<file path="src/rtl/alu_issue_stage_if.sv">
// Handshake and datapath bundle between decode, the ALU issue stage, the ALU and the memory stage.
// The stage uses the slave view and its surroundings use the master view.
interface alu_issue_stage_if;
  logic        in_valid;
  logic        in_ready;
  logic [2:0]  in_operator;
  logic [4:0]  in_rs;
  logic [4:0]  in_rt;
  logic [4:0]  in_rd;
  logic [31:0] in_rs_value;
  logic [31:0] in_rt_value;
  logic [31:0] in_immediate;
  logic        in_use_immediate;
  logic        flush;
  logic        wb_write_enable;
  logic [4:0]  wb_rd;
  logic [31:0] wb_value;
  logic [31:0] alu_operand1;
  logic [31:0] alu_operand2;
  logic [2:0]  alu_operator;
  logic [31:0] alu_result;
  logic        out_valid;
  logic        out_ready;
  logic [31:0] out_result;
  logic [4:0]  out_rd;

  modport slave (
    input  in_valid, in_operator, in_rs, in_rt, in_rd, in_rs_value, in_rt_value,
    input  in_immediate, in_use_immediate, flush,
    input  wb_write_enable, wb_rd, wb_value,
    input  alu_result, out_ready,
    output in_ready, alu_operand1, alu_operand2, alu_operator,
    output out_valid, out_result, out_rd
  );

  modport master (
    output in_valid, in_operator, in_rs, in_rt, in_rd, in_rs_value, in_rt_value,
    output in_immediate, in_use_immediate, flush,
    output wb_write_enable, wb_rd, wb_value,
    output alu_result, out_ready,
    input  in_ready, alu_operand1, alu_operand2, alu_operator,
    input  out_valid, out_result, out_rd
  );
endinterface

</file>
<file path="src/rtl/alu_issue_stage.sv">
// Two-entry integer execute stage: issue register A (ID/EX) feeding the ALU, result register B (EX/MEM)
// feeding the memory stage, with writeback and B->A operand bypassing.
module alu_issue_stage (
  input logic          clock,
  input logic          reset,
  alu_issue_stage_if.slave bus
);
  typedef logic [31:0] int_t;

  logic       valid_a;
  logic [2:0] operator_a;
  logic [4:0] rs_a;
  logic [4:0] rt_a;
  logic [4:0] rd_a;
  int_t       rs_value_a;
  int_t       rt_value_a;
  int_t       immediate_a;
  logic       use_immediate_a;

  logic       valid_b;
  int_t       result_b;
  logic [4:0] rd_b;

  logic advance_a;
  logic advance_b;
  logic accept;
  int_t src1;
  int_t src2;

  // Register 0 is hardwired to zero, so it never matches a forwarding source.
  function automatic logic wb_match(input logic [4:0] idx, input logic we, input logic [4:0] wrd);
    return we && (wrd == idx) && (idx != 5'd0);
  endfunction

  assign advance_b    = !valid_b || bus.out_ready;
  assign advance_a    = valid_a && advance_b;
  assign bus.in_ready = (!valid_a || advance_a) && !bus.flush;
  assign accept       = bus.in_valid && bus.in_ready;

  // B holds the youngest older result, so it outranks the writeback port.
  always_comb begin
    src1 = rs_value_a;
    if (valid_b && (rd_b == rs_a) && (rs_a != 5'd0)) begin
      src1 = result_b;
    end else if (wb_match(rs_a, bus.wb_write_enable, bus.wb_rd)) begin
      src1 = bus.wb_value;
    end
    src2 = rt_value_a;
    if (valid_b && (rd_b == rt_a) && (rt_a != 5'd0)) begin
      src2 = result_b;
    end else if (wb_match(rt_a, bus.wb_write_enable, bus.wb_rd)) begin
      src2 = bus.wb_value;
    end
  end

  assign bus.alu_operand1 = src1;
  assign bus.alu_operand2 = use_immediate_a ? immediate_a : src2;
  assign bus.alu_operator = operator_a;

  // A stalled entry keeps absorbing writebacks so it never leaves with a stale operand.
  always_ff @(posedge clock or posedge reset) begin
    if (reset) begin
      valid_a         <= 1'b0;
      operator_a      <= 3'd0;
      rs_a            <= 5'd0;
      rt_a            <= 5'd0;
      rd_a            <= 5'd0;
      rs_value_a      <= '0;
      rt_value_a      <= '0;
      immediate_a     <= '0;
      use_immediate_a <= 1'b0;
    end else if (accept) begin
      valid_a         <= 1'b1;
      operator_a      <= bus.in_operator;
      rs_a            <= bus.in_rs;
      rt_a            <= bus.in_rt;
      rd_a            <= bus.in_rd;
      rs_value_a      <= wb_match(bus.in_rs, bus.wb_write_enable, bus.wb_rd) ? bus.wb_value : bus.in_rs_value;
      rt_value_a      <= wb_match(bus.in_rt, bus.wb_write_enable, bus.wb_rd) ? bus.wb_value : bus.in_rt_value;
      immediate_a     <= bus.in_immediate;
      use_immediate_a <= bus.in_use_immediate;
    end else if (bus.flush || advance_a) begin
      valid_a <= 1'b0;
    end else if (valid_a) begin
      if (wb_match(rs_a, bus.wb_write_enable, bus.wb_rd)) begin
        rs_value_a <= bus.wb_value;
      end
      if (wb_match(rt_a, bus.wb_write_enable, bus.wb_rd)) begin
        rt_value_a <= bus.wb_value;
      end
    end
  end

  // A flushed entry that would have advanced is dropped instead of landing in B.
  always_ff @(posedge clock or posedge reset) begin
    if (reset) begin
      valid_b  <= 1'b0;
      result_b <= '0;
      rd_b     <= 5'd0;
    end else if (advance_a && !bus.flush) begin
      valid_b  <= 1'b1;
      result_b <= bus.alu_result;
      rd_b     <= rd_a;
    end else if (advance_b) begin
      valid_b <= 1'b0;
    end
  end

  assign bus.out_valid  = valid_b;
  assign bus.out_result = result_b;
  assign bus.out_rd     = rd_b;
endmodule

</file>
<file path="src/flat_wrapper.sv">
// flat-port wrapper written by rule: the top's interface ports become plain ports
module alu_issue_stage_flat 
  (clock, reset, bus_in_valid, bus_in_operator, bus_in_rs, bus_in_rt, bus_in_rd, bus_in_rs_value, bus_in_rt_value, bus_in_immediate, bus_in_use_immediate, bus_flush, bus_wb_write_enable, bus_wb_rd, bus_wb_value, bus_alu_result, bus_out_ready, bus_in_ready, bus_alu_operand1, bus_alu_operand2, bus_alu_operator, bus_out_valid, bus_out_result, bus_out_rd);
  alu_issue_stage_if bus_i ();
  input logic clock;
  input logic reset;
  input wire logic [$bits(bus_i.in_valid)-1:0] bus_in_valid;
  input wire logic [$bits(bus_i.in_operator)-1:0] bus_in_operator;
  input wire logic [$bits(bus_i.in_rs)-1:0] bus_in_rs;
  input wire logic [$bits(bus_i.in_rt)-1:0] bus_in_rt;
  input wire logic [$bits(bus_i.in_rd)-1:0] bus_in_rd;
  input wire logic [$bits(bus_i.in_rs_value)-1:0] bus_in_rs_value;
  input wire logic [$bits(bus_i.in_rt_value)-1:0] bus_in_rt_value;
  input wire logic [$bits(bus_i.in_immediate)-1:0] bus_in_immediate;
  input wire logic [$bits(bus_i.in_use_immediate)-1:0] bus_in_use_immediate;
  input wire logic [$bits(bus_i.flush)-1:0] bus_flush;
  input wire logic [$bits(bus_i.wb_write_enable)-1:0] bus_wb_write_enable;
  input wire logic [$bits(bus_i.wb_rd)-1:0] bus_wb_rd;
  input wire logic [$bits(bus_i.wb_value)-1:0] bus_wb_value;
  input wire logic [$bits(bus_i.alu_result)-1:0] bus_alu_result;
  input wire logic [$bits(bus_i.out_ready)-1:0] bus_out_ready;
  output wire logic [$bits(bus_i.in_ready)-1:0] bus_in_ready;
  output wire logic [$bits(bus_i.alu_operand1)-1:0] bus_alu_operand1;
  output wire logic [$bits(bus_i.alu_operand2)-1:0] bus_alu_operand2;
  output wire logic [$bits(bus_i.alu_operator)-1:0] bus_alu_operator;
  output wire logic [$bits(bus_i.out_valid)-1:0] bus_out_valid;
  output wire logic [$bits(bus_i.out_result)-1:0] bus_out_result;
  output wire logic [$bits(bus_i.out_rd)-1:0] bus_out_rd;
  assign bus_i.in_valid = bus_in_valid;
  assign bus_i.in_operator = bus_in_operator;
  assign bus_i.in_rs = bus_in_rs;
  assign bus_i.in_rt = bus_in_rt;
  assign bus_i.in_rd = bus_in_rd;
  assign bus_i.in_rs_value = bus_in_rs_value;
  assign bus_i.in_rt_value = bus_in_rt_value;
  assign bus_i.in_immediate = bus_in_immediate;
  assign bus_i.in_use_immediate = bus_in_use_immediate;
  assign bus_i.flush = bus_flush;
  assign bus_i.wb_write_enable = bus_wb_write_enable;
  assign bus_i.wb_rd = bus_wb_rd;
  assign bus_i.wb_value = bus_wb_value;
  assign bus_i.alu_result = bus_alu_result;
  assign bus_i.out_ready = bus_out_ready;
  assign bus_in_ready = bus_i.in_ready;
  assign bus_alu_operand1 = bus_i.alu_operand1;
  assign bus_alu_operand2 = bus_i.alu_operand2;
  assign bus_alu_operator = bus_i.alu_operator;
  assign bus_out_valid = bus_i.out_valid;
  assign bus_out_result = bus_i.out_result;
  assign bus_out_rd = bus_i.out_rd;
  alu_issue_stage u_core (.clock(clock), .reset(reset), .bus(bus_i));
endmodule
</file>
<file path="config.mk">
export PLATFORM = asap7
export DESIGN_NAME = alu_issue_stage_flat
export DESIGN_NICKNAME = d
export VERILOG_FILES = /design/src/rtl/alu_issue_stage_if.sv /design/src/rtl/alu_issue_stage.sv /design/src/flat_wrapper.sv
export SDC_FILE = /design/constraint.sdc
export NUM_CORES = 1
export LEC_CHECK = 0
export BUFFER_PORTS_ARGS = -buffer_cell BUFx2_ASAP7_75t_R
export CORE_MARGIN = 2.5
export CORE_UTILIZATION = 40
export CORNER = WC
export DETAILED_ROUTE_END_ITERATION = 7
export PLACE_DENSITY = 0.74
export SLEW_MARGIN = 10
export SYNTH_ARGS = -nofsm -noshare
export SYNTH_HDL_FRONTEND = slang
export SYNTH_SLANG_ARGS = --single-unit
</file>
<file path="constraint.sdc">
# times in ps, capacitances in fF
create_clock -name clock -period 910 [get_ports clock]
set_clock_uncertainty 20 [all_clocks]
set_input_delay 91 -clock clock [delete_from_list [all_inputs] [get_ports clock]]
set_output_delay 91 -clock clock [all_outputs]
set_load 0.5 [all_outputs]
</file>
# [Word level (Yosys, flattened, before mapping)]
# Cells that the tools add are included.
[totals] ff_bits=154 latchBits=0 mem_bits_rw=0 rom_bits=0 input_bits=190 output_inout_bits=106 word_cells=66 n_memories=0
[op_classes] addsub=0 multipliers=0 n_div=0 magnitude_cmp=0 n_eq_ne=7 shift=0 mux=17 n_bitwise=0 n_reduce_logical=30
[ops] op="32-bit 2-to-1 mux" count=13
[ops] op="5-bit equality test" count=6
[ops] op="5-bit nonzero test" count=4
[ops] op="1-bit logical AND" count=16
[ops] op="2-bit nonzero test" count=3
[ops] op="1-bit 2-to-1 mux" count=4
[ops] op="1-bit zero test" count=3
[ops] op="1-bit logical OR" count=3
[ops] op="2-bit by 1-bit != test with 1-bit output (second input constant)" count=1
[ops] op="2-bit AND reduction" count=1

# [Depth between registers and ports, before layout]
# Gate-level depths: netlist of run 1.
[logic_depth] word_depth=8 mapped_depth=8 depth_no_buf=5

# [Least setup slack after synthesis of run 1]
# OpenSTA, ideal clock, no wires.
[synth_timing] path_type="register -> output" start="register u_core.rt_a[3]" end="output port bus_alu_operand2[23]" arrival_time_ps=450.2 required_time_ps=799.0 slack_ps=348.8 path_stages_with_launch=7 n_path_buf=1 cell_sequence="DFFASRHQNx1 -> XOR2x1 -> OR5x1 -> AOI211x1 -> BUFx6f -> AO21x1 -> OAI22x1"
[synth_via] elab_chain_cells=6 elab_cells_between_ends=10 classes_between="eq/ne: 2; mux: 3; reduce/logical: 5"
[synth_lines] element="start, declared" line_no="alu_issue_stage.sv:13" source="logic [4:0] rt_a;"
[synth_lines] element="start signal, assigned" line_no="alu_issue_stage.sv:76" source="rt_a <= bus.in_rt;"
[synth_lines] element="5-bit equality test" line_no="alu_issue_stage.sv:32" source="return we && (wrd == idx) && (idx != 5'd0);"
[synth_lines] element="1-bit logical AND (2 in a row)" line_no="alu_issue_stage.sv:32"
[synth_lines] element="32-bit 2-to-1 mux"
[synth_lines] element="32-bit 2-to-1 mux (*)" line_no="alu_issue_stage.sv:49" source="if (valid_b && (rd_b == rt_a) && (rt_a != 5'd0)) begin"
[synth_lines] element="32-bit 2-to-1 mux (*)" line_no="alu_issue_stage.sv:57" source="assign bus.alu_operand2 = use_immediate_a ? immediate_a : src2;"
[synth_lines] element="end, declared" line_no="flat_wrapper.sv:24" source="output wire logic [$bits(bus_i.alu_operand2)-1:0] bus_alu_operand2;"
# Mark *: on every way between the ends. The rest lies on a longest branch, timed or not.

# [Worst setup path in the final report of run 1]
[layout_timing] start="register u_core.rs_a[4]" end="output port bus_alu_operand1[14]"
[layout_via] elab_chain_cells=5 elab_cells_between_ends=9 classes_between="eq/ne: 2; mux: 2; reduce/logical: 5"
[layout_lines] element="start, declared" line_no="alu_issue_stage.sv:12" source="logic [4:0] rs_a;"
[layout_lines] element="start signal, assigned" line_no="alu_issue_stage.sv:75" source="rs_a <= bus.in_rs;"
[layout_lines] element="5-bit equality test" line_no="alu_issue_stage.sv:32"
[layout_lines] element="1-bit logical AND (2 in a row)" line_no="alu_issue_stage.sv:32"
[layout_lines] element="32-bit 2-to-1 mux"
[layout_lines] element="32-bit 2-to-1 mux (*)" line_no="alu_issue_stage.sv:43" source="if (valid_b && (rd_b == rs_a) && (rs_a != 5'd0)) begin"
[layout_lines] element="end, declared" line_no="flat_wrapper.sv:23" source="output wire logic [$bits(bus_i.alu_operand1)-1:0] bus_alu_operand1;"
# Marked as above.

==> flow_metrics.env, run 1 <==
export IMPL_outcome="complete, no violations"
export IMPL_synth_distinct_cells=36
export IMPL_nFillCells=1874
export IMPL_ys_warn_count=1
export IMPL_path_max_fanout=20
export IMPL_worst_ir_drop_vdd_mv=0.9769
export IMPL_rsz0062_at_grt="false"
export IMPL_antenna_cells=0
export IMPL_crit_reg2reg_launch="u_core.rt_a[4]"
export IMPL_drv_slew=0
export IMPL_required_ps=799
export IMPL_grt_overflow_total=0
export IMPL_route_detailed_drc=0
export IMPL_cts_buffers_inserted=17
export IMPL_clock_latency_ps=129
export IMPL_grt_util_all_layers_pct=10.96
export IMPL_mostFrequentLayoutCells="484 x BUFx2, 185 x OA21x2, 154 x DFFASRHQNx1, 154 x TIEHIx1, 120 x INVx1"
export IMPL_period_needed_ps=837.7
export IMPL_wirelength_mm=5.755
export IMPL_synth_area_um2=155.6
export IMPL_dp_hpwl_mm=4.042
export IMPL_ant_nets=0
export IMPL_htree_levels=4
export IMPL_ys_seq_area_share_pct=37.53
export IMPL_finalCritPeriodShare_pct=92.05
export IMPL_power_frac_comb_pct=39.4
export IMPL_cts_setup_buffers=0
export IMPL_arrival_ps=727
export IMPL_drtIter0Drc=446
export IMPL_io_buffers=295
export IMPL_p_int_mw=0.3543
export IMPL_max_freq_ghz=1.194
export IMPL_ys_seq_elements=154
export IMPL_synth_cells=1116
export IMPL_clkSinkCount=154
export IMPL_io_pins=296
export IMPL_crit_start="u_core.rs_a[4]"
export IMPL_critPathCaptureType="primary output"
export IMPL_maxCapViolations=0
export IMPL_rrSetupSlack_ps=278
export IMPL_routedWlPerCell_um=3.153
export IMPL_synth_area_leaders="DFFASRHQNx1 38%, OA21x2 12%, AO221x1 6.2%"
export IMPL_die_area_um2=611.1
export IMPL_nets=1858
export IMPL_syn2layout_area_growth_pct=27.69
export IMPL_drt_vias_per_instance=8.150
export IMPL_maxSlewHeadroom_pct=13.41
export IMPL_p_sw_mw=0.1887
export IMPL_grt_max_degree=65
export IMPL_hold_viol_final=0
export IMPL_worst_slew_pin_slew_ps=277.1
export IMPL_rr_worst_depth=7
export IMPL_initial_core_util_pct=40.71
export IMPL_pwr_share_clk_pct=25.5
export IMPL_die_h_um=24.72
export IMPL_postCtsResizedCells=0
export IMPL_cp_start_kind="flop"
export IMPL_cts_root_buf="BUFx4"
export IMPL_setup_violations=0
export IMPL_gp_congestion=0.5794
export IMPL_finalSetupTns_ps=0
export IMPL_seq_power_share_pct=35.1
export IMPL_powerDensity_mw_per_mm2=2743
export IMPL_first_global_vias=13090
export IMPL_clkTransAtPathRegs_ps=25
export IMPL_yosysTopAreaCell="DFFASRHQNx1"
export IMPL_core_area_um2=382.1
export IMPL_drive_gt1_share_pct=48.66
export IMPL_rows=72
export IMPL_seq_area_um2=58.38
export IMPL_switching_share_pct=34.63
export IMPL_cts_max_path_buffers=2
export IMPL_power_mw=0.5449
export IMPL_postSynthAreaPerCell_um2=0.1394
export IMPL_leakage_nw=1884
export IMPL_grt_pass1_wl_mm=8.280
export IMPL_synth_top_area_share_pct=37.53
export IMPL_dr_pass1_iters=4
export IMPL_fp_dieW_um=24.72
export IMPL_multiInputGateArea_um2=82.04
export IMPL_hp_class="in2async"
export IMPL_final_common_cell="BUFx2"
export IMPL_num_vias=14870
export IMPL_worstSetupPathType="reg2out"
export IMPL_cts_tree="built"
-- cell families after synthesis --
kind of cell	Yosys count	synth area share, %
AOI/OAI and AO/OA	488	36.90
DFF	154	37.53
and+or+nand+nor	209	13.19
other	1	0.02812
buffers and inverters	239	9.738
xor gates and xnor gates	25	2.624
-- repair_timing --
action / CTS / global route
endpoints found under the hold margin: 133 / 11
setup endpoints to repair: 0 / 0
hold buffers: 153 / 11
-- state kept, by name (all words and copies together), names as in the netlist --
register                 flops
u_core.bus.alu_operator      3
u_core.bus.out_rd            5
u_core.bus.out_result       32
u_core.bus.out_valid         1
u_core.immediate_a          32
u_core.rd_a                  5
u_core.rs_a                  5
u_core.rs_value_a           32
u_core.rt_a                  5
u_core.rt_value_a           32
u_core.use_immediate_a       1
u_core.valid_a               1
-- layer usage --
| layer | wire (um) | share of wire, % | GRT usage [%] |
|---|---|---|---|
| M7 | 0 | 0 | 0 |
| M6 | 0 | 0 | 0 |
| M5 | 385 | 6.7 | 4.726 |
| M4 | 923 | 16 | 5.330 |
| M3 | 2633 | 46 | 20.93 |
| M2 | 1812 | 31 | 22.92 |
-- per-stage QoR --
step	setup WS (ps)	util, %	std cells	hold slack, ps	cell area (um2)
after floorplan	61.91	-	1269	83.35	162.3
after global placement	201.3	47.34	1623	84.76	180.9
after detailed placement	215.7	47.39	1625	85.59	181.1
after CTS	76.49	51.56	1810	0.5635	197.0
after global routing	53.35	51.99	1825	1.496	198.7
final	72.33	51.99	1825	6.012	198.7
-- path summary, 6_finish.rpt --
kind	end
hold reg to reg	u_core.bus.out_rd[2]
max in group asynchronous	u_core.immediate_a[31]
hold / removal	u_core.bus.out_result[6]
min in group clock	u_core.rt_a[2]
setup reg to reg	u_core.rt_value_a[14]
setup / recovery	bus_alu_operand1[14]
-- synthesized netlist by cell type (all sizes together) --
master	n
AOI22	1
OAI22	32
AND4	2
OR4	3
TIEHI	1
OR2	11
XNOR2	8
OR3	35
XOR2	17
AO221	66
NAND2	81
OAI21	32
AO21	69
NOR2	6
DFFASRHQN	154
AOI21	2
BUF	116
INV	123
AND5	2
AND3	1
AOI221	1
OA211	64
OA21	185
AND2	1
AOI211	34
AO211	2
OR5	67
-- power by group through the flow --
stage	Clock, mW	Combinational (mW)	Sequential [mW]
2_1_floorplan	0	0.146	0.191
4_1_cts	0.139	0.213	0.191
3_3_place_gp	0	0.202	0.193
5_1_grt	0.145	0.225	0.193
6_report	0.139	0.215	0.191
3_5_place_dp	0	0.203	0.193
-- area by class of cell --
type	count	area share, %
Tie cell	154	3.391
Tap cell	144	2.114
Multi-Input combinational cell	722	41.30
Clock inverter	10	0.4037
Sequential cell	154	29.39
Timing Repair Buffer	496	18.65
Clock buffer	22	2.011
Inverter	123	2.745
-- critical path, cell delays in order, from the launching register on --
cell and delay [ps]:
DFFASRHQNx1 111, XNOR2x2 67, OR5x1 163, BUFx5 103
OAI21x1 29, OA21x2 45, OA21x2 34, BUFx2 28
Note: power is estimated with default switching activity, not from simulation.
==> run 2: changes to the inputs <==
Settings changed: PLACE_DENSITY 0.74 to 0.62.
==> run 2 against run 1 <==
  * Utilization fell by 0.32 points
  * Sequential power barely moved
  * Sequential share of layout area rose by 0.18 points
  * Hold slack got worse by 1.5 ps
  * Final area fell by 0.61%
  * Critical path depth did not move
  * Largest cell class unchanged
  * Non-clock buffer count fell by 12
  * Clock-buffer cell count rose by 1
==> flow_metrics.env, run 2 (synthesis gave the netlist of run 1 again) <==
export IMPL_io_buffers=295
export IMPL_drive_gt1_share_pct=48.29
export IMPL_maxCapViolations=0
export IMPL_arrival_ps=715
export IMPL_rr_worst_depth=5
export IMPL_clock_latency_ps=129
export IMPL_grt_util_all_layers_pct=11.10
export IMPL_first_global_vias=12830
export IMPL_power_mw=0.5512
export IMPL_switching_share_pct=34.18
export IMPL_grt_max_degree=67
export IMPL_grt_pass1_wl_mm=8.312
export IMPL_syn2layout_area_growth_pct=26.92
export IMPL_design_area_um2=197.4
export IMPL_wirelength_mm=5.856
export IMPL_p_int_mw=0.3610
export IMPL_setup_violations=0
export IMPL_required_ps=799
export IMPL_dp_hpwl_mm=4.059
export IMPL_cts_root_buf="BUFx4"
export IMPL_drv_slew=0
export IMPL_cts_buffers_inserted=17
export IMPL_gp_congestion=0.5601
export IMPL_num_vias=14720
export IMPL_htree_levels=4
export IMPL_p_sw_mw=0.1884
export IMPL_hold_viol_final=0
export IMPL_cp_slowest_cell="BUFx2"
export IMPL_clkSinkCount=154
export IMPL_worst_slew_pin_slew_ps=263.9
export IMPL_ant_nets=0
export IMPL_mostFrequentLayoutCells="477 x BUFx2, 185 x OA21x2, 154 x DFFASRHQNx1, 154 x TIEHIx1, 120 x INVx1"
export IMPL_route_detailed_drc=0
export IMPL_powerDensity_mw_per_mm2=2792
export IMPL_rows=72
export IMPL_nets=1846
export IMPL_finalNonFillerCells=1813
export IMPL_io_pins=296
export IMPL_path_cells="XNOR2x2, OR5x1, NOR2x2, BUFx2, AOI211x1, OAI22x1, BUFx2"
export IMPL_worstSetupPathType="reg2out"
export IMPL_grt_overflow_total=0
export IMPL_outcome="complete, no violations"
export IMPL_dr_pass1_iters=4
export IMPL_maxSlewHeadroom_pct=17.53
export IMPL_die_area_um2=611.1
export IMPL_fp_dieW_um=24.72
export IMPL_routedWlPerCell_um=3.230
export IMPL_dpl_cell_area_um2=180.5
export IMPL_drt_vias_per_instance=8.121
export IMPL_crit_reg2reg_launch="u_core.bus.out_valid"
export IMPL_pwr_share_clk_pct=26.5
export IMPL_cts_max_path_buffers=2
export IMPL_crit_path_frequent_cell="BUFx2"
export IMPL_critPathCaptureType="primary output"
export IMPL_max_freq_ghz=1.211
export IMPL_setup_slack_ps=84.33
export IMPL_clkTransAtPathRegs_ps=25
export IMPL_antenna_cells=0
export IMPL_hp_class="in2async"
export IMPL_initial_core_util_pct=40.71
export IMPL_final_common_cell="BUFx2"
export IMPL_regToRegEndpoint="u_core.rt_value_a[16]"
export IMPL_period_needed_ps=825.7
export IMPL_cp_start_kind="flop"
export IMPL_power_frac_comb_pct=39.0
export IMPL_die_h_um=24.72
export IMPL_rrSetupSlack_ps=299
export IMPL_drtIter0Drc=332
export IMPL_cts_tree="built"
export IMPL_pre_cts_ws_ps=227.8
export IMPL_dp_cells=1619
export IMPL_rsz0062_at_grt="false"
export IMPL_postCtsResizedCells=0
export IMPL_slowest_delay_ps=124
export IMPL_cts_setup_buffers=0
export IMPL_worst_ir_drop_vdd_mv=1.142
export IMPL_finalSetupTns_ps=0
export IMPL_seq_power_share_pct=34.5
export IMPL_wl_m2_mm=1.931
export IMPL_leakage_nw=1830
export IMPL_core_area_um2=382.1
export IMPL_finalCritPeriodShare_pct=90.73
export IMPL_m4_length_um=836
export IMPL_path_max_fanout=34
export IMPL_route_m3_wl_mm=2.726
[run 2: cell count changes in the layout (fill, tap and decap cells not counted), sizes merged]
cell | before | now
INV | 133 | 132
BUF | 518 | 507
[run 2: per-layer routing]
metal	vias to the layer above	track usage (%)
M1	5045	-
M2	8187	22.70
M3	1248	21.71
M4	241	5.613
M5	2	4.416
M6	0	0
M7	-	0
[run 2: how the worst max path moves through the flow]
stage                                      end  slack (ps)  cells after the start           start
detailed placement        bus_alu_operand2[13]         228                      8    bus_wb_rd[0]
global route              bus_alu_operand2[17]          55                      7  u_core.rt_a[4]
CTS                       bus_alu_operand2[17]          90                      7  u_core.rt_a[4]
floorplan           u_core.bus.alu_operator[0]          62                      1           reset
global placement          bus_alu_operand2[12]         232                      8    bus_wb_rd[1]
finish                    bus_alu_operand2[17]          84                      7  u_core.rt_a[4]
[run 2: final cells by class]
class	count	area, um2
fillers	2073	184.7
multi-input cells	722	82.04
flip-flops and latches	154	58.38
repair buffers	484	35.52
tie cells	154	6.736
inverters	123	5.453
clock buffers	23	4.403
well taps	144	4.199
clock inverters	9	0.7144
[run 2: repair_timing]
| action | CTS | global route |
|---|---|---|
| setup endpoints to repair | 0 | 0 |
| hold buffers | 158 | 4 |
| hold endpoints to repair | 132 | 4 |
[run 2: power groups by stage]
stage                     combinational, mW  clock, mW  sequential [mW]
final                                 0.215      0.146            0.190
after CTS                             0.215      0.147            0.190
after global routing                  0.225      0.153            0.192
after global placement                0.204          0            0.193
after detailed placement              0.205          0            0.192
after floorplan                       0.146          0            0.191
[run 2: metrics by stage]
| stage | utilization, % | hold slack, ps |
|---|---|---|
| 2_1_floorplan | - | 83.35 |
| 3_3_place_gp | 47.24 | 84.34 |
| 3_5_place_dp | 47.24 | 85.55 |
| 4_1_cts | 51.59 | 0.8819 |
| 5_1_grt | 51.67 | 0.4082 |
| 6_report | 51.67 | 4.548 |
[run 2: critical path, delay by kind of cell, from the launching register on]
kind            cells  cell delay (ps)
compound gates      2              115
xor+xnor            1               66
buf+inv             2              164
flops               1              110
simple gates        2              107
==> run 3: changes to the inputs <==
Settings changed: CORE_UTILIZATION 40 to 48, PLACE_DENSITY 0.62 to 0.72.
==> run 3 against run 2 <==
  * Sequential cell count is the same
  * Sequential power barely moved
  * Die area decreased by 13%
==> flow_metrics.env, run 3 (synthesis gave the netlist of run 1 again) <==
export IMPL_outcome="complete, no violations"
export IMPL_worst_ir_drop_vdd_mv=1.015
export IMPL_cts_buffers_inserted=17
export IMPL_ctsHoldBuffers=138
export IMPL_first_global_vias=12740
export IMPL_nets=1841
export IMPL_max_freq_ghz=1.192
export IMPL_hp_class="in2reg"
export IMPL_clkTransAtPathRegs_ps=23
export IMPL_regToRegEndpoint="u_core.rt_value_a[17]"
export IMPL_path_max_fanout=21
export IMPL_setup_violations=0
export IMPL_cts_setup_buffers=0
export IMPL_wirelength_mm=5.471
export IMPL_clkSinkCount=154
export IMPL_die_h_um=23.00
export IMPL_power_mw=0.5498
export IMPL_route_detailed_drc=0
export IMPL_num_vias=14660
export IMPL_ant_nets=0
export IMPL_cts_max_path_buffers=2
export IMPL_critPathCaptureType="primary output"
export IMPL_grt_pass1_wl_mm=7.795
export IMPL_rsz0062_at_grt="false"
export IMPL_rrSetupSlack_ps=302
export IMPL_leakage_nw=1829
export IMPL_rows=65
export IMPL_gp_congestion=0.5833
export IMPL_finalCritPeriodShare_pct=92.18
export IMPL_worstSetupPathType="reg2out"
export IMPL_maxCapViolations=0
export IMPL_io_buffers=295
export IMPL_slowest_delay_ps=112
export IMPL_crit_start="u_core.rt_a[4]"
export IMPL_drive_gt1_share_pct=48.11
export IMPL_core_area_um2=314.6
export IMPL_grt_overflow_total=0
export IMPL_dr_pass1_iters=5
export IMPL_required_ps=799
export IMPL_nFillCells=1724
export IMPL_period_needed_ps=838.8
export IMPL_whs_ps=10.04
export IMPL_worstHoldPathCells=3
export IMPL_grt_max_degree=71
export IMPL_dp_hpwl_mm=3.835
export IMPL_clock_latency_ps=128
export IMPL_syn2layout_area_growth_pct=26.48
export IMPL_cp_start_kind="flop"
export IMPL_die_area_um2=529.1
export IMPL_mostFrequentLayoutCells="469 x BUFx2, 185 x OA21x2, 154 x DFFASRHQNx1, 154 x TIEHIx1, 120 x INVx1"
export IMPL_drtIter0Drc=416
export IMPL_routedWlPerCell_um=3.051
export IMPL_worst_slew_pin_slew_ps=283.2
export IMPL_initial_core_util_pct=49.44
export IMPL_arrival_ps=728
export IMPL_grt_util_all_layers_pct=11.88
export IMPL_drt_vias_per_instance=8.176
export IMPL_maxSlewHeadroom_pct=11.51
export IMPL_hold_viol_final=0
export IMPL_final_common_cell="BUFx2"
export IMPL_crit_reg2reg_launch="u_core.rt_a[4]"
export IMPL_rr_worst_depth=6
export IMPL_hp_start="bus_in_rt[2]"
export IMPL_crit_path_frequent_cell="BUFx2"
export IMPL_cts_tree="built"
export IMPL_antenna_cells=0
export IMPL_drv_slew=0
export IMPL_htree_levels=4
export IMPL_cp_slowest_cell="DFFASRHQNx1"
export IMPL_finalSetupTns_ps=0
export IMPL_fp_dieW_um=23.00
export IMPL_cts_root_buf="BUFx4"
export IMPL_path_cells="XNOR2x2, OR5x1, NOR2x2, BUFx2, AOI211x1, OAI22x1, BUFx2"
export IMPL_postCtsResizedCells=0
export IMPL_worstHoldEndpoint="u_core.rt_a[2]"
export IMPL_powerDensity_mw_per_mm2=2794
export IMPL_io_pins=296
## run 3: changes by cell type in the layout (fill, tap and decap cells not counted), sizes merged
cell  before  now
INV      132  128
BUF      507  505
## run 3: cell type report
cell class                      count  area (um2)  area share (%)
Multi-Input combinational cell    722       82.04           41.70
Sequential cell                   154       58.38           29.67
Timing Repair Buffer              479       35.21           17.90
Tie cell                          154       6.736           3.423
Inverter                          123       5.453           2.771
Clock buffer                       26       4.768           2.423
Tap cell                          130       3.791           1.927
Clock inverter                      5      0.3791          0.1927
## run 3: layer usage
| layer | wire length (um) | global-route usage [%] | vias to the layer above |
|---|---|---|---|
| M1 | - | - | 5033 |
| M2 | 1730 | 24.82 | 7957 |
| M6 | 0 | 0 | 0 |
| M3 | 2531 | 22.85 | 1392 |
| M5 | 356 | 4.978 | 4 |
| M4 | 851 | 5.632 | 274 |
| M7 | 0 | 0 | - |
## run 3: worst max-delay path by stage
stage               cells past startpoint                          to
floorplan                               1  u_core.bus.alu_operator[0]
global placement                        8        bus_alu_operand2[16]
detailed placement                      8        bus_alu_operand2[16]
CTS                                     7        bus_alu_operand2[16]
global route                            7         bus_alu_operand2[9]
finish                                  7        bus_alu_operand2[16]
## run 3: per-stage QoR
stage | std cells | setup slack, ps | utilization (%) | cell area [um2]
2_1_floorplan | 1269 | 61.91 | - | 162.3
4_1_cts | 1772 | 82.10 | 62.05 | 195.2
3_5_place_dp | 1603 | 220.3 | 57.22 | 180.0
6_report | 1793 | 71.16 | 62.53 | 196.8
5_1_grt | 1793 | 57.23 | 62.53 | 196.8
3_3_place_gp | 1603 | 226.5 | 57.22 | 180.0
## run 3: worst max-delay path: cells and delay by family (launching register included)
kind                      cells  cell delay (ps)
buffers and inverters         2              152
and+or+nand+nor               2              159
xor gates and xnor gates      1               69
AOI/OAI and AO/OA             2               96
DFF                           1              112
## run 3: power by group
group | leakage, nW | switching [mW] | internal (mW)
Sequential | 389 | 0.0223 | 0.168
Clock | 101 | 0.0605 | 0.0849
Combinational | 1340 | 0.101 | 0.111
